[config.mk]
export PLATFORM = ihp-sg13g2
export DESIGN_NAME = imem_prefetch
export DESIGN_NICKNAME = d
export VERILOG_FILES = /design/src/rtl/imem_prefetch.sv
export SDC_FILE = /design/constraint.sdc
export NUM_CORES = 1
export LEC_CHECK = 0
export ABC_AREA = 1
export ABC_CLOCK_PERIOD_IN_PS = 3270
export BUFFER_PORTS_ARGS = -buffer_cell sg13g2_buf_4
export CORE_ASPECT_RATIO = 1.25
export CORE_UTILIZATION = 58
export CTS_CLUSTER_DIAMETER = 50
export DETAILED_ROUTE_END_ITERATION = 10
export GPL_ROUTABILITY_DRIVEN = 0
export PLACE_DENSITY = 0.82
export SETUP_SLACK_MARGIN = 0.15
export SLEW_MARGIN = 0
export SYNTH_ARGS = -nofsm -noshare
export SYNTH_HDL_FRONTEND = slang
export SYNTH_SLANG_ARGS = --single-unit
[constraint.sdc]
create_clock -name clk -period 3.27 [get_ports clk]
set_input_delay 0.327 -clock clk [delete_from_list [all_inputs] [get_ports clk]]
set_output_delay 0.327 -clock clk [all_outputs]
set_load 0.02 [all_outputs]
[src/rtl/imem_prefetch.sv]
// Instruction prefetch buffer: issues sequential word fetches under a credit limit,
// queues returning instructions with their PCs, and flushes/refetches on redirect.
module imem_prefetch #(
  parameter int          DEPTH    = 4,
  parameter logic [31:0] RESET_PC = 32'h0000_0000
) (
  input  logic                     clk,
  input  logic                     rst_n,
  input  logic                     halt,
  input  logic                     redirect_valid,
  input  logic [31:0]              redirect_pc,
  output logic                     mem_req,
  output logic [31:0]              mem_addr,
  input  logic                     mem_gnt,
  input  logic                     mem_rvalid,
  input  logic [31:0]              mem_rdata,
  output logic                     inst_valid,
  output logic [31:0]              inst_data,
  output logic [31:0]              inst_pc,
  input  logic                     inst_ready,
  output logic [$clog2(DEPTH):0]   level
);

  localparam int PW = $clog2(DEPTH);
  localparam int LW = PW + 1;
  localparam logic [LW:0]   DEPTH_WIDE = (LW + 1)'(DEPTH);
  localparam logic [LW-1:0] DEPTH_LVL  = LW'(DEPTH);

  logic [31:0]   fetch_pc;
  logic [31:0]   resp_pc;
  logic [LW-1:0] outstanding;
  logic [LW-1:0] drop_cnt;
  logic [PW-1:0] wr_ptr;
  logic [PW-1:0] rd_ptr;

  logic [31:0] buf_data [DEPTH];
  logic [31:0] buf_pc   [DEPTH];

  logic [31:0] target_pc;
  logic        credit_ok;
  logic        gnt_fire;
  logic        rsp_fire;
  logic        dropping;
  logic        push;
  logic        pop;

  assign target_pc = redirect_pc & ~32'h3;

  // Every granted request reserves a buffer slot, so level + outstanding can never exceed DEPTH.
  assign credit_ok = ({1'b0, level} + {1'b0, outstanding}) < DEPTH_WIDE;
  assign mem_req   = rst_n && credit_ok && !halt && !redirect_valid;
  assign mem_addr  = fetch_pc;
  assign gnt_fire  = mem_req && mem_gnt;

  // A response with nothing outstanding is a protocol error and is ignored.
  assign rsp_fire  = mem_rvalid && (outstanding != '0);
  assign dropping  = redirect_valid || (drop_cnt != '0);
  assign push      = rsp_fire && !dropping && (level != DEPTH_LVL);

  assign inst_valid = (level != '0) && !halt;
  assign pop        = inst_valid && inst_ready && !redirect_valid;
  assign inst_data  = buf_data[rd_ptr];
  assign inst_pc    = buf_pc[rd_ptr];

  // NOTE: sequential state uses non-blocking assignments so every flop samples pre-edge values.
  always_ff @(posedge clk or negedge rst_n) begin
    if (!rst_n) begin
      fetch_pc    <= RESET_PC;
      resp_pc     <= RESET_PC;
      outstanding <= '0;
      drop_cnt    <= '0;
      level       <= '0;
      wr_ptr      <= '0;
      rd_ptr      <= '0;
    end else begin
      outstanding <= outstanding + LW'(gnt_fire) - LW'(rsp_fire);

      if (redirect_valid) begin
        fetch_pc <= target_pc;
        resp_pc  <= target_pc;
        // Everything still in flight after this cycle belongs to the abandoned path.
        drop_cnt <= outstanding - LW'(rsp_fire);
        level    <= '0;
        wr_ptr   <= '0;
        rd_ptr   <= '0;
      end else begin
        if (gnt_fire) begin
          fetch_pc <= fetch_pc + 32'd4;
        end
        if (push) begin
          resp_pc <= resp_pc + 32'd4;
          wr_ptr  <= wr_ptr + PW'(1);
        end
        if (pop) begin
          rd_ptr <= rd_ptr + PW'(1);
        end
        if (rsp_fire && (drop_cnt != '0)) begin
          drop_cnt <= drop_cnt - LW'(1);
        end
        level <= level + LW'(push) - LW'(pop);
      end
    end
  end

  // NOTE: buffer storage has no reset; entries are only read when level marks them valid.
  always_ff @(posedge clk) begin
    if (push) begin
      buf_data[wr_ptr] <= mem_rdata;
      buf_pc[wr_ptr]   <= resp_pc;
    end
  end

endmodule

[ihp-sg13g2_excerpts/config.mk]
# Excerpt of ihp-sg13g2/config.mk
# A value set with ?= is a default, which the design's own settings replace.
export DONT_USE_CELLS += \
sg13g2_lgcp_1 \
sg13g2_sighold \
sg13g2_slgcp_1 \
sg13g2_dfrbp_2
export IO_PLACER_V ?= Metal2
export IO_PLACER_H ?= Metal3
export MIN_ROUTING_LAYER    ?= Metal2
export MAX_ROUTING_LAYER    ?= Metal5
[ihp-sg13g2_excerpts/tech.lef]
# Excerpt of ihp-sg13g2/lef/sg13g2_tech.lef
LAYER Metal2
  TYPE ROUTING ;
  DIRECTION VERTICAL ;
  PITCH 0.48 ;
  WIDTH 0.20 ;
END Metal2
LAYER Metal3
  TYPE ROUTING ;
  DIRECTION HORIZONTAL ;
  PITCH 0.42 ;
  WIDTH 0.20 ;
END Metal3
LAYER Metal4
  TYPE ROUTING ;
  DIRECTION VERTICAL ;
  PITCH 0.48 ;
  WIDTH 0.20 ;
END Metal4
LAYER Metal5
  TYPE ROUTING ;
  DIRECTION HORIZONTAL ;
  PITCH 0.42 ;
  WIDTH 0.20 ;
END Metal5
# Excerpt of ihp-sg13g2/lef/sg13g2_stdcell.lef
SITE CoreSite
  CLASS CORE ;
  SIZE 0.48 BY 3.78 ;
END CoreSite
[ihp-sg13g2_excerpts/setRC.tcl]
# Excerpt of ihp-sg13g2/setRC.tcl
# Resistance in kohm and capacitance in pF, per um of wire. Final timing uses extracted values instead.
set_layer_rc -layer Metal2 -resistance 2.53519E-03 -capacitance 1.69121E-04
set_layer_rc -layer Metal3 -resistance 1.54329E-03 -capacitance 1.82832E-04
set_layer_rc -layer Metal4 -resistance 6.31424E-04 -capacitance 1.66454E-04
set_layer_rc -layer Metal5 -resistance 6.84051E-04 -capacitance 8.57431E-05
set_wire_rc -signal -resistance 2.07259E-03 -capacitance 1.73072E-04
set_wire_rc -clock -resistance 2.48603E-03 -capacitance 1.44812E-04
[ihp-sg13g2_excerpts/cells.lib]
/* An excerpt, not the whole library; the values are those that the flow read. Cells: for some kinds
   of gate, the type with the most total area after synthesis (run 1). It also covers part of the
   worst setup path after layout (run 1). Some of that path's arcs have their delay table, in full.
   Everything else is left out. */
/* ihp-sg13g2/lib/sg13g2_stdcell_typ_1p20V_25C.lib */
library (sg13g2_stdcell_typ_1p20V_25C) {
  delay_model : table_lookup;
  capacitive_load_unit (1,pf);
  leakage_power_unit : "1pW";
  time_unit : "1ns";
  voltage_unit : "1V";
  input_threshold_pct_fall : 50;
  input_threshold_pct_rise : 50;
  nom_temperature : 25;
  nom_voltage : 1.2;
  output_threshold_pct_fall : 50;
  output_threshold_pct_rise : 50;
  slew_lower_threshold_pct_fall : 20;
  slew_lower_threshold_pct_rise : 20;
  slew_upper_threshold_pct_fall : 80;
  slew_upper_threshold_pct_rise : 80;
  operating_conditions (sg13g2_stdcell_typ_1p20V_25C) {
    process : 1;
    temperature : 25;
    voltage : 1.2;
  }
  lu_table_template (TIMING_DELAY_7x7ds1) {
    variable_1 : input_net_transition;
    variable_2 : total_output_net_capacitance;
  }
  cell (sg13g2_a21oi_1) {
    area : 9.072;
    cell_leakage_power : 114.477;
    pin (Y) {
      direction : "output";
      function : "!((A1*A2)+B1)";
      max_capacitance : 0.3;
    }
    pin (A1) {
      direction : "input";
      capacitance : 0.00301392;
    }
    pin (A2) {
      direction : "input";
      capacitance : 0.00304949;
    }
    pin (B1) {
      direction : "input";
      capacitance : 0.00287829;
    }
  }
  cell (sg13g2_buf_1) {
    area : 7.2576;
    cell_leakage_power : 110.317;
    pin (X) {
      direction : "output";
      function : "A";
      max_capacitance : 0.3;
    }
    pin (A) {
      direction : "input";
      capacitance : 0.00226339;
    }
  }
  cell (sg13g2_buf_2) {
    area : 9.072;
    pin (X) {
      direction : "output";
      function : "A";
      max_capacitance : 0.6;
      timing () {
        related_pin : "A";
        timing_sense : positive_unate;
        timing_type : combinational;
        cell_fall (TIMING_DELAY_7x7ds1) {
          index_1 ("0.0186, 0.0966, 0.174, 0.3294, 0.6408, 1.263, 2.5074");
          index_2 ("0.001, 0.0468, 0.078, 0.1296, 0.216, 0.36, 0.6");
          values ( \
            "0.0610477, 0.122568, 0.157706, 0.215185, 0.311077, 0.470558, 0.736255", \
            "0.0973287, 0.160149, 0.195372, 0.252816, 0.348678, 0.508213, 0.773823", \
            "0.121182, 0.185907, 0.221283, 0.278717, 0.374545, 0.533945, 0.799671", \
            "0.154834, 0.224317, 0.259635, 0.317004, 0.4127, 0.572011, 0.837483", \
            "0.200369, 0.278554, 0.314848, 0.371552, 0.466412, 0.625818, 0.890958", \
            "0.25536, 0.348347, 0.386094, 0.442896, 0.537948, 0.696205, 0.961124", \
            "0.323575, 0.436744, 0.478766, 0.539276, 0.635419, 0.794093, 1.05872" \
          );
        }
      }
    }
    pin (A) {
      direction : "input";
      capacitance : 0.00261926;
    }
  }
  cell (sg13g2_dfrbpq_1) {
    area : 48.9888;
    cell_leakage_power : 510.516;
    pin (Q) {
      direction : "output";
      function : "IQ";
      max_capacitance : 0.3;
    }
    pin (CLK) {
      direction : "input";
      capacitance : 0.00276968;
    }
    pin (D) {
      direction : "input";
      capacitance : 0.00141962;
    }
    pin (RESET_B) {
      direction : "input";
      capacitance : 0.00508666;
    }
    ff (IQ,IQN) {
      clear : "RESET_B'";
      clocked_on : "CLK";
      next_state : "D";
    }
  }
  cell (sg13g2_nand2_1) {
    area : 7.2576;
    cell_leakage_power : 81.2456;
    pin (Y) {
      direction : "output";
      function : "!(A*B)";
      max_capacitance : 0.3;
    }
    pin (A) {
      direction : "input";
      capacitance : 0.00288593;
    }
    pin (B) {
      direction : "input";
      capacitance : 0.00297812;
    }
  }
  cell (sg13g2_nand4_1) {
    area : 10.8864;
    pin (Y) {
      direction : "output";
      function : "!(A*B*C*D)";
      max_capacitance : 0.3;
      timing () {
        related_pin : "A";
        timing_sense : negative_unate;
        timing_type : combinational;
        cell_fall (TIMING_DELAY_7x7ds1) {
          index_1 ("0.0186, 0.0966, 0.174, 0.3294, 0.6408, 1.263, 2.5074");
          index_2 ("0.001, 0.0234, 0.039, 0.0648, 0.108, 0.18, 0.3");
          values ( \
            "0.0571422, 0.23621, 0.358715, 0.560983, 0.899797, 1.46363, 2.40448", \
            "0.0832838, 0.269501, 0.392465, 0.595222, 0.934148, 1.49842, 2.43911", \
            "0.101703, 0.302745, 0.426483, 0.629321, 0.968394, 1.53301, 2.47339", \
            "0.128065, 0.362824, 0.492718, 0.69756, 1.03638, 1.60097, 2.54196", \
            "0.166688, 0.458366, 0.607765, 0.829731, 1.17673, 1.74079, 2.68016", \
            "0.222943, 0.598115, 0.783269, 1.04512, 1.43144, 2.02012, 2.9652", \
            "0.306275, 0.798252, 1.03454, 1.36326, 1.83016, 2.50546, 3.51282" \
          );
        }
      }
    }
    pin (A) {
      direction : "input";
      capacitance : 0.00287103;
    }
    pin (B) {
      direction : "input";
      capacitance : 0.00301034;
    }
    pin (C) {
      direction : "input";
      capacitance : 0.00302907;
    }
    pin (D) {
      direction : "input";
      capacitance : 0.00299934;
    }
  }
  cell (sg13g2_o21ai_1) {
    area : 9.072;
    cell_leakage_power : 126.64;
    pin (Y) {
      direction : "output";
      function : "!((A1+A2)*B1)";
      max_capacitance : 0.3;
      timing () {
        related_pin : "A2";
        timing_sense : negative_unate;
        timing_type : combinational;
        cell_rise (TIMING_DELAY_7x7ds1) {
          index_1 ("0.0186, 0.0966, 0.174, 0.3294, 0.6408, 1.263, 2.5074");
          index_2 ("0.001, 0.0234, 0.039, 0.0648, 0.108, 0.18, 0.3");
          values ( \
            "0.0584838, 0.216364, 0.323736, 0.501108, 0.797254, 1.29094, 2.11355", \
            "0.0878974, 0.251992, 0.359716, 0.537206, 0.834034, 1.32767, 2.1505", \
            "0.108542, 0.286795, 0.394957, 0.572486, 0.869307, 1.3633, 2.186", \
            "0.138326, 0.351492, 0.466028, 0.646014, 0.942668, 1.43697, 2.25916", \
            "0.182284, 0.454787, 0.590403, 0.787454, 1.09313, 1.58775, 2.4096", \
            "0.246029, 0.602823, 0.773941, 1.01491, 1.36082, 1.8818, 2.7062", \
            "0.341258, 0.812032, 1.03885, 1.34698, 1.78162, 2.39048, 3.28783" \
          );
        }
      }
    }
    pin (A1) {
      direction : "input";
      capacitance : 0.00337155;
    }
    pin (A2) {
      direction : "input";
      capacitance : 0.0033406;
    }
    pin (B1) {
      direction : "input";
      capacitance : 0.00320963;
    }
  }
}
* Use of the excerpt's cells after synthesis (run 1)
Instances and area:
- dfrbpq_1 | number 321, total area 15725.4 µm²
- nand2_1 | number 402, total area 2917.6 µm²
- o21ai_1 | number 244, total area 2213.6 µm²
- a21oi_1 | number 223, total area 2023.1 µm²
- buf_1 | number 122, total area 885.4 µm²
- nand4_1 | number 10, total area 108.9 µm²
- other types (18) | number 394, total area 3423.8 µm²
- total | number 1716, total area 27297.7 µm²

* Cell delays on the worst setup path of the routed design (run 1)
Loads are pin plus wire capacitance. Wire resistance can move a delay away from a plain table lookup.
Launch: path type register to register, clock arrival at the launching flip-flop 0.3164 ns
Arcs:
- dfrbpq_1 | pins CLK -> Q, edges rise -> rise, input wire delay 0.0000 ns, input transition 0.0254 ns, fanout 6, load 0.0267 pF, cell delay 0.2339 ns
- nand3_1 | pins B -> Y, edges rise -> fall, input wire delay 0.0002 ns, input transition 0.1140 ns, fanout 4, load 0.0241 pF, cell delay 0.2343 ns
- nor3_2 | pins C -> Y, edges fall -> rise, input wire delay 0.0005 ns, input transition 0.2170 ns, fanout 4, load 0.0152 pF, cell delay 0.1638 ns
- nand4_1 | pins C -> Y, edges rise -> fall, input wire delay 0.0001 ns, input transition 0.1495 ns, fanout 1, load 0.0033 pF, cell delay 0.1364 ns
- buf_2 | pins A -> X, edges fall -> fall, input wire delay 0.0000 ns, input transition 0.0847 ns, fanout 4, load 0.0198 pF, cell delay 0.1174 ns
- nor3_2 | pins C -> Y, edges fall -> rise, input wire delay 0.0003 ns, input transition 0.0435 ns, fanout 4, load 0.0183 pF, cell delay 0.1325 ns
- nand4_1 | pins A -> Y, edges rise -> fall, input wire delay 0.0001 ns, input transition 0.1459 ns, fanout 3, load 0.0210 pF, cell delay 0.2690 ns
- nor3_2 | pins C -> Y, edges fall -> rise, input wire delay 0.0004 ns, input transition 0.2643 ns, fanout 5, load 0.0206 pF, cell delay 0.2030 ns
- nand4_1 | pins B -> Y, edges rise -> fall, input wire delay 0.0002 ns, input transition 0.1869 ns, fanout 1, load 0.0070 pF, cell delay 0.1706 ns
- buf_2 | pins A -> X, edges fall -> fall, input wire delay 0.0001 ns, input transition 0.1260 ns, fanout 3, load 0.0146 pF, cell delay 0.1251 ns
- nor3_2 | pins C -> Y, edges fall -> rise, input wire delay 0.0002 ns, input transition 0.0374 ns, fanout 5, load 0.0199 pF, cell delay 0.1380 ns
- nand4_1 | pins A -> Y, edges rise -> fall, input wire delay 0.0002 ns, input transition 0.1550 ns, fanout 3, load 0.0166 pF, cell delay 0.2343 ns
- nor3_2 | pins C -> Y, edges fall -> rise, input wire delay 0.0002 ns, input transition 0.2206 ns, fanout 7, load 0.0290 pF, cell delay 0.2374 ns
- nand2_1 | pins A -> Y, edges rise -> fall, input wire delay 0.0004 ns, input transition 0.2306 ns, fanout 2, load 0.0108 pF, cell delay 0.1374 ns
- xor2_1 | pins B -> X, edges fall -> fall, input wire delay 0.0001 ns, input transition 0.1061 ns, fanout 1, load 0.0062 pF, cell delay 0.1292 ns
- o21ai_1 | pins A2 -> Y, edges fall -> rise, input wire delay 0.0001 ns, input transition 0.0682 ns, fanout 1, load 0.0038 pF, cell delay 0.0974 ns
At the end point: arrival time 3.0789 ns, required time 3.4548 ns, setup slack 0.3759 ns

==> results of run 1 <==
==> critical path, stage by stage, from the launching register on <==
cell	delay [ns]
dfrbpq_1	0.23
nand3_1	0.23
nor3_2	0.16
nand4_1	0.14
buf_2	0.12
nor3_2	0.13
nand4_1	0.27
nor3_2	0.20
nand4_1	0.17
buf_2	0.13
nor3_2	0.14
nand4_1	0.23
nor3_2	0.24
nand2_1	0.14
xor2_1	0.13
o21ai_1	0.10
==> area by class of cell <==
| type | count | area share (%) |
|---|---|---|
| multi-input cells | 1161 | 29.1 |
| repair buffers | 358 | 11.0 |
| flip-flops and latches | 321 | 45.5 |
| clock buffers | 61 | 7.24 |
| clock inverters | 10 | 0.194 |
| tie cells | 252 | 5.29 |
| inverters | 109 | 1.71 |
==> through the flow <==
step	cell area, um^2	instances
global route	34600	2272
finish	34600	2272
detailed placement	31900	2191
floorplan	29100	1966
CTS	34500	2262
global placement	31900	2191
==> synthesized netlist by cell type, types with 3 or more instances <==
| library cell | count | area, um^2 |
|---|---|---|
| and2_1 | 3 | 27.2 |
| nand4_1 | 10 | 109 |
| nor3_2 | 8 | 131 |
| nand2_1 | 402 | 2920 |
| xor2_1 | 8 | 116 |
| nand2b_1 | 10 | 90.7 |
| nor3_1 | 12 | 109 |
| a21oi_1 | 223 | 2020 |
| inv_1 | 109 | 593 |
| nor2_1 | 85 | 617 |
| xnor2_1 | 19 | 276 |
| dfrbpq_1 | 321 | 15700 |
| o21ai_1 | 244 | 2210 |
| a22oi_1 | 95 | 1030 |
| buf_1 | 122 | 885 |
| nand3_1 | 35 | 318 |
==> cell families (layout without fill, tap and decap cells) <==
| family | count (synthesis) | in the layout | synth area share [%] |
|---|---|---|---|
| XOR/XNOR | 27 | 27 | 1.44 |
| flip-flops | 321 | 321 | 57.6 |
| AO/OA/AOI/OAI | 563 | 563 | 19.3 |
| other | 2 | 252 | 0.0532 |
| buffers and inverters | 232 | 538 | 5.50 |
| AND/OR/NAND/NOR | 571 | 571 | 16.1 |
==> sequential cells by signal, summed over array words and instances, names as in the netlist <==
| signal | count |
|---|---|
| outstanding | 3 |
| buf_pc | 120 |
| resp_pc | 30 |
| rd_ptr | 2 |
| mem_addr | 30 |
| buf_data | 128 |
| level | 3 |
| drop_cnt | 3 |
| wr_ptr | 2 |
==> how the worst min path moves through the flow <==
stage	endpoint	slack (ns)	startpoint
2_1_floorplan	buf_data[0][0]$_DFFE_PP_	0.27	buf_data[0][0]$_DFFE_PP_
3_3_place_gp	buf_data[0][29]$_DFFE_PP_	0.28	buf_data[0][29]$_DFFE_PP_
3_5_place_dp	buf_data[0][1]$_DFFE_PP_	0.28	buf_data[0][1]$_DFFE_PP_
4_1_cts	mem_addr[14]$_DFFE_PN0P_	0.18	redirect_pc[14]
5_1_grt	mem_addr[29]$_DFFE_PN0P_	0.18	rst_n
6_report	mem_addr[14]$_DFFE_PN0P_	0.20	redirect_pc[14]
==> metal layers <==
| metal | up-vias | global-route usage [%] | part of all wire (%) |
|---|---|---|---|
| Metal4 | 0 | 0.237 | 3.3 |
| Metal1 | 6897 | - | - |
| Metal5 | - | 0 | 0 |
| Metal3 | 299 | 16.9 | 43 |
| Metal2 | 6012 | 28.0 | 54 |
==> timing repair <==
| action | CTS | global route |
|---|---|---|
| endpoints found under the setup margin | 0 | 13 |
| endpoints found under the hold margin | 0 | 0 |
| hold buffers | 0 | 0 |
| setup buffers | 0 | 10 |
==> power breakdown <==
part / internal, W / switching (W)
logic: 0.000850 / 0.00114
clock network: 0.00245 / 0.00121
registers: 0.00626 / 0.000282
==> impl_metrics.ini, run 1 <==
[clock_tree]
clkTransAtPathRegs_ns = 0.03
cts_max_level = 3
root_buffer = buf_8
cts_tree = built
tritoncts.num_buffers = 53
insertion_delay_ns = 0.32
cts.sinks = 321
cts_max_path_buffers = 3
cts_resized = 0

[die]
fp.dieW_um = 229
start_util_pct = 59.3
taps = 0
dieArea_um2 = 63600
core_um2 = 46100
rows = 63
pin_count = 172
die_h_um = 278

[logic_synthesis]
avgSynthCellArea_um2 = 15.9
synth_warnings = 1
ys_seq_elements = 321
synthCells = 1716
synth.cell_area_um2 = 27300
synth_seq_area_share_pct = 57.6
ys.flop_type = dfrbpq_1
synth_cell_types = 24

[sta]
max_freq_mhz = 346
drv_fanout = 0
fin_crit_ns = 2.89
tightestPinTransition_ns = 0.563
rsz0062_at_grt = false
final_max_slew_viol_count = 0
setup_viol = 0
setup_ws_ns = 0.376
hold_violations = 0
period_share_pct = 88.5
max-slew-margin-rel_pct = 77.5
tns_ns = 0
finClkSkew_ns = 0.0107
hold-worst-slack_ns = 0.197

[global_routing]
antenna_found_initial = 0
grt_pass1_wl_mm = 85.8
grt_use_total_pct = 11.0
grt_pass1_vias = 13400
grt_max_degree = 9
gr-total-overflow = 0

[hold_path]
hold_depth = 3
hold_class = primary input to flip-flop

[detailed_routing]
drtIter0Drc = 671
drt-total-wl_mm = 53.7
first_pass_iters = 5
vias = 13200
ant_nets = 0
wl_per_cell_um = 23.7
vias_per_cell = 5.81
drc_errors = 0
metal2_length_mm = 29.0
wl_metal3_mm = 22.9
dr_wl_metal4_mm = 1.80

[setup_path]
end_kind = flip-flop
timing.rr.start = mem_addr[2]$_DFFE_PN0P_
r2r_end = mem_addr[28]$_DFFE_PN0P_
reg2reg_slack_ns = 0.38
crit_end = mem_addr[28]$_DFFE_PN0P_
cp-startpoint = mem_addr[2]$_DFFE_PN0P_
crit_type = flip-flop to flip-flop
ff2ff_path_depth = 15
path_max_fanout = 7
required_ns = 3.45
worstPathArrival_ns = 3.08
cp-start-kind = flip-flop

[place]
pre_cts_ws_ns = 0.333
io_buffers = 165
hpwl_mm = 41.0

[final_layout]
drive_above_1_share_pct = 11.0
final_common_cell = nand2_1
multi_input_area_um2 = 10100
final_cell_mix = 402 x nand2_1, 321 x dfrbpq_1, 248 x tiehi, 244 x o21ai_1, 223 x a21oi_1
fin_util_pct = 75.1
final_nets = 2327
area_growth_pct = 26.7
seqCellArea_um2 = 15700
final.fill_count = 2012
antennaDiodeCount = 0

[pwr]
power.total_w = 0.0122
p_per_area_nw_per_um2 = 352
power.leakage_nw = 953
vdd_drop_max_mv = 6.11

[run_status]
status = finished clean

[flow_run]
maxCapViolCount = 0
No activity file was read; power rests on OpenSTA's default activity.
==> inputs of run 2 (changes only) <==
CORE_ASPECT_RATIO = default   (was 1.25)
==> run 2 against run 1 <==
Wire length grew 1.3%. Flip-flop and latch count stayed put. Setup slack improved by 0.021 ns. Register-to-register slack improved by 0.02 ns. Total power down 0.29%. Global-route usage up 0.076 points.
==> impl_metrics.ini, run 2 (synthesis results as in run 1) <==
[pwr]
switching_power_w = 0.00263
power_frac_seq_pct = 53.9
power.total_w = 0.0122
power_frac_comb_pct = 16.4
switching_share_pct = 21.6
power.leakage_nw = 987
cellInternalPower_w = 0.00952
vdd_drop_max_mv = 18.3
power_frac_clock_pct = 29.7
p_per_area_nw_per_um2 = 351

[final_layout]
multi_input_area_um2 = 10100
final.fill_count = 2076
area_growth_pct = 26.7
final_common_cell = nand2_1
antennaDiodeCount = 0
largest_reg_flops = 128
drive_above_1_share_pct = 11.1
seqCellArea_um2 = 15700
reg_top3 = buf_data x128, buf_pc x120
final_cell_mix = 402 x nand2_1, 321 x dfrbpq_1, 248 x tiehi, 244 x o21ai_1, 223 x a21oi_1
regMostFlops = buf_data
layout.cells.non_filler = 2276
final_nets = 2326

[sta]
finClkSkew_ns = 0.0105
rsz0062_at_grt = false
max_freq_mhz = 348
drv_fanout = 0
max-slew-margin-rel_pct = 77.1
setup_viol = 0
final_max_slew_viol_count = 0
tightestPinTransition_ns = 0.575
hold-worst-slack_ns = 0.190
hold_violations = 0
tns_ns = 0
fin_crit_ns = 2.87
setup_ws_ns = 0.397
period_share_pct = 87.8

[detailed_routing]
drtIter0Drc = 756
dr_wl_metal4_mm = 1.93
drc_errors = 0
vias_per_cell = 5.83
ant_nets = 0
metal2_length_mm = 29.0
wl_metal3_mm = 23.5
wl_per_cell_um = 23.9
vias = 13300
drt-total-wl_mm = 54.4
first_pass_iters = 4

[die]
rows = 57
die_h_um = 252
pin_count = 172
core_um2 = 46600
start_util_pct = 58.5
fp.dieW_um = 252
dieArea_um2 = 63500
taps = 0

[setup_path]
end_kind = flip-flop
reg2reg_slack_ns = 0.40
ff2ff_path_depth = 18
required_ns = 3.47
r2r_end = resp_pc[31]$_DFFE_PN0P_
cpPeakStageDelay_ns = 0.21
worstPathArrival_ns = 3.07
path_cells = nand2_1 > nor3_1 > nand4_1 > buf_2 > nor3_2 > nand4_1 > buf_2 > nor3_2 > nand4_1 > buf_2 > nor3_2 > nand3_1 > nor3_1 > nand3_1 > nor3_1 > nand3_1 > nand2_1 > nand2_1
cp-start-kind = flip-flop
cp_slowest_cell = nand3_1
timing.rr.start = resp_pc[3]$_DFFE_PN0P_
path_max_fanout = 5
crit_type = flip-flop to flip-flop

[global_routing]
grt_pass1_vias = 13300
grt_pass1_wl_mm = 85.8
antenna_found_initial = 0
grt_use_total_pct = 11.1
gr-total-overflow = 0
grt_max_degree = 9

[hold_path]
hp-start = redirect_pc[14]
hold_depth = 3
hold_class = primary input to flip-flop
holdPathEnd = mem_addr[14]$_DFFE_PN0P_

[clock_tree]
clkTransAtPathRegs_ns = 0.03
cts_setup_buffers = 0
cts_tree = built
postCtsHoldBufs = 0
tritoncts.num_buffers = 54
cts_resized = 0
cts_max_level = 3
cts.sinks = 321
root_buffer = buf_8
cts_max_path_buffers = 3
insertion_delay_ns = 0.32

[flow_run]
maxCapViolCount = 0

[place]
hpwl_mm = 41.4
io_buffers = 165
dp_cells = 2188
pre_cts_ws_ns = 0.318

[run_status]
status = finished clean
## run 2: cell types whose count changed in the layout (fill, tap and decap cells not counted), sizes merged
| cell | before | now |
|---|---|---|
| inv | 119 | 126 |
| buf | 419 | 416 |
## run 2: how the worst max path moves through the flow
stage,slack (ns),end,startpoint,depth (start not counted)
floorplan,0.79,mem_addr[28]$_DFFE_PN0P_,mem_addr[2]$_DFFE_PN0P_,13
global placement,0.53,resp_pc[31]$_DFFE_PN0P_,resp_pc[3]$_DFFE_PN0P_,15
detailed placement,0.32,resp_pc[29]$_DFFE_PN0P_,resp_pc[3]$_DFFE_PN0P_,16
CTS,0.29,resp_pc[31]$_DFFE_PN0P_,resp_pc[3]$_DFFE_PN0P_,15
global route,0.15,mem_addr[28]$_DFFE_PN0P_,mem_addr[2]$_DFFE_PN0P_,15
finish,0.40,resp_pc[31]$_DFFE_PN0P_,resp_pc[3]$_DFFE_PN0P_,18
## run 2: metrics by stage
stage	instance area (um^2)	util, %
after floorplan	29100	-
after global placement	31900	68.4
after detailed placement	31900	68.4
after CTS	34500	74.0
after global routing	34600	74.2
final	34600	74.2
## run 2: critical path: cells and delay by family (launching register included)
family,cells,cell delay [ns]
and+or+nand+nor,15,2.19
buffers and inverters,3,0.35
DFF,1,0.20
## run 2: per-layer routing
metal | GRT usage, % | vias up
Metal5 | 0 | -
Metal4 | 0.165 | 2
Metal3 | 17.3 | 357
Metal2 | 28.1 | 6026
Metal1 | - | 6881
## run 2: cell type report
class	instances	area share [%]
clock buffers	60	7.11
tie cells	252	5.29
clock inverters	17	0.336
flip-flops and latches	321	45.5
repair buffers	356	11.0
inverters	109	1.72
multi-input cells	1161	29.1
## run 2: power by group through the flow
| stage | clock, W | combinational, W | sequential (W) |
|---|---|---|---|
| after floorplan | 0 | 0.00109 | 0.00651 |
| after global placement | 0 | 0.00192 | 0.00655 |
| after detailed placement | 0 | 0.00199 | 0.00658 |
| after CTS | 0.00364 | 0.00201 | 0.00654 |
| after global routing | 0.00378 | 0.00220 | 0.00659 |
| final | 0.00362 | 0.00199 | 0.00655 |
==> inputs of run 3 (changes only) <==
ABC_CLOCK_PERIOD_IN_PS = 2420   (was 3270)
CORE_UTILIZATION = 53   (was 58)
PLACE_DENSITY = 0.79   (was 0.82)
clock period = 2.42 ns   (was 3.27 ns; I/O delays follow)
==> run 3 against run 2 <==
Hold slack worse by 0.099 ns. Cell count is 2.6% higher. Via count is 0.93% higher. Setup slack worse by 0.25 ns. Die area is 8.1% higher. First-iteration DRC count is 14% higher. Global-route usage is 0.75 points lower. Final area is 3.0% higher. Clock skew is 0.0033 ns lower. Flip-flop and latch count stayed put. Sequential power is 35% higher.
==> impl_metrics.ini, run 3 (synthesis results as in run 1) <==
[clock_tree]
postCtsHoldBufs = 0
cts_max_level = 3
cts_max_path_buffers = 3
cts_tree = built
insertion_delay_ns = 0.33
cts.sinks = 321
tritoncts.num_buffers = 59
clkTransAtPathRegs_ns = 0.03
root_buffer = buf_8

[setup_path]
cp-startpoint = resp_pc[2]$_DFFE_PN0P_
cp-start-kind = flip-flop
timing.rr.start = resp_pc[2]$_DFFE_PN0P_
r2r_end = resp_pc[28]$_DFFE_PN0P_
end_kind = flip-flop
path_cells = nand2_2 > nor3_2 > nand4_1 > nor3_2 > nand4_1 > nor3_2 > nand4_1 > nor3_2 > nand3_1 > nor3_2 > nand3_1 > buf_2 > nor2_2 > inv_2 > nand2_2 > nand3_1 > nand2_1
cpPeakStageDelay_ns = 0.19
ff2ff_path_depth = 17
path_max_fanout = 3
worstPathArrival_ns = 2.49
crit_buf_inv = 2
cp_slowest_cell = dfrbpq_2
crit_cells = 17
crit_type = flip-flop to flip-flop
crit_end = resp_pc[28]$_DFFE_PN0P_
required_ns = 2.64
reg2reg_slack_ns = 0.14
worst_path_most_repeated_cell = nor3_2
path_delay_family = simple AND/OR/NAND/NOR gates

[global_routing]
grt_pass1_wl_mm = 87.4
antenna_found_initial = 0
gr-total-overflow = 0
grt_pass1_vias = 13500
grt_max_degree = 9
grt_use_total_pct = 10.4

[detailed_routing]
vias = 13400
drt-total-wl_mm = 55.1
drtIter0Drc = 863
wl_per_cell_um = 23.6
vias_per_cell = 5.73
drc_errors = 0
ant_nets = 0
first_pass_iters = 5

[place]
pre_cts_ws_ns = -0.124
io_buffers = 165
hpwl_mm = 41.6

[die]
die_h_um = 262
pin_count = 172
core_um2 = 50500
taps = 0
dieArea_um2 = 68600
start_util_pct = 54.0
rows = 59
fp.dieW_um = 262

[final_layout]
final_common_cell = nand2_1
antennaDiodeCount = 0
final_nets = 2372
area_growth_pct = 30.5
final_cell_mix = 396 x nand2_1, 316 x dfrbpq_1, 248 x tiehi, 244 x o21ai_1, 223 x a21oi_1
drive_above_1_share_pct = 12.5
fin_util_pct = 70.5
reg_top3 = buf_data x128, buf_pc x120
seqCellArea_um2 = 15700
multi_input_area_um2 = 10100
final.fill_count = 2295
regMostFlops = buf_data
largest_reg_flops = 128

[sta]
drv_fanout = 0
setup_viol = 0
max_freq_mhz = 439
setup_ws_ns = 0.144
final_max_slew_viol_count = 0
period_share_pct = 94.0
hold_violations = 0
fin_crit_ns = 2.28
finClkSkew_ns = 0.00720
tightestPinTransition_ns = 0.351
max-slew-margin-rel_pct = 86.0
rsz0062_at_grt = true
hold-worst-slack_ns = 0.0913
tns_ns = 0

[pwr]
power_frac_clock_pct = 33.7
vdd_drop_max_mv = 12.7
switching_power_w = 0.00374
power_frac_comb_pct = 15.5
cellInternalPower_w = 0.0137
power_frac_seq_pct = 50.7
p_per_area_nw_per_um2 = 490
switching_share_pct = 21.4
power.leakage_nw = 1190

[hold_path]
hp-start = redirect_pc[14]
hold_class = primary input to flip-flop

[flow_run]
maxCapViolCount = 0

[run_status]
status = finished clean
[run 3: cell type report]
type | count | area share [%]
Sequential cell | 321 | 44.2
Multi-Input combinational cell | 1161 | 28.4
Timing Repair Buffer | 397 | 11.6
Clock buffer | 76 | 8.70
Tie cell | 252 | 5.13
Inverter | 109 | 1.70
Clock inverter | 19 | 0.346
[run 3: worst min path at each step]
stage,to,cells after the start
floorplan,buf_data[0][0]$_DFFE_PP_,2
global placement,buf_data[2][20]$_DFFE_PP_,2
detailed placement,buf_data[0][27]$_DFFE_PP_,2
CTS,mem_addr[14]$_DFFE_PN0P_,3
global route,mem_addr[14]$_DFFE_PN0P_,3
finish,mem_addr[14]$_DFFE_PN0P_,3
[run 3: power groups by stage]
stage	Combinational (W)	Sequential (W)	Clock, W
2_1_floorplan	0.00147	0.00881	0
3_3_place_gp	0.00262	0.00887	0
3_5_place_dp	0.00269	0.00891	0
4_1_cts	0.00272	0.00885	0.00593
5_1_grt	0.00300	0.00893	0.00613
6_report	0.00271	0.00885	0.00589
[run 3: timing repair]
item | 4_1_cts | 5_1_grt
setup buffers | 7 | 21
gates resized for setup | 0 | 12
setup endpoints to repair | 10 | 15
pin swaps | 5 | 13
[run 3: worst register-to-register path, stage delays in order (launching register included)]
cell and delay (ns):
dfrbpq_2 0.19, nand2_2 0.09, nor3_2 0.14, nand4_1 0.17, nor3_2 0.12, nand4_1 0.17
nor3_2 0.11, nand4_1 0.17, nor3_2 0.14, nand3_1 0.17, nor3_2 0.14, nand3_1 0.15
buf_2 0.12, nor2_2 0.09, inv_2 0.05, nand2_2 0.03, nand3_1 0.08, nand2_1 0.05
[run 3: stage by stage]
stage / area [um^2] / total power [W] / instances
2_1_floorplan: 29200 / 0.0103 / 1966
3_3_place_gp: 32200 / 0.0115 / 2212
3_5_place_dp: 32200 / 0.0116 / 2212
4_1_cts: 35400 / 0.0175 / 2314
5_1_grt: 35600 / 0.0181 / 2335
6_report: 35600 / 0.0175 / 2335
[run 3: layer usage]
metal,track usage [%],wire length [um]
Metal2,25.3,28600
Metal3,16.9,25000
Metal4,0.0251,1490
Metal5,0,10
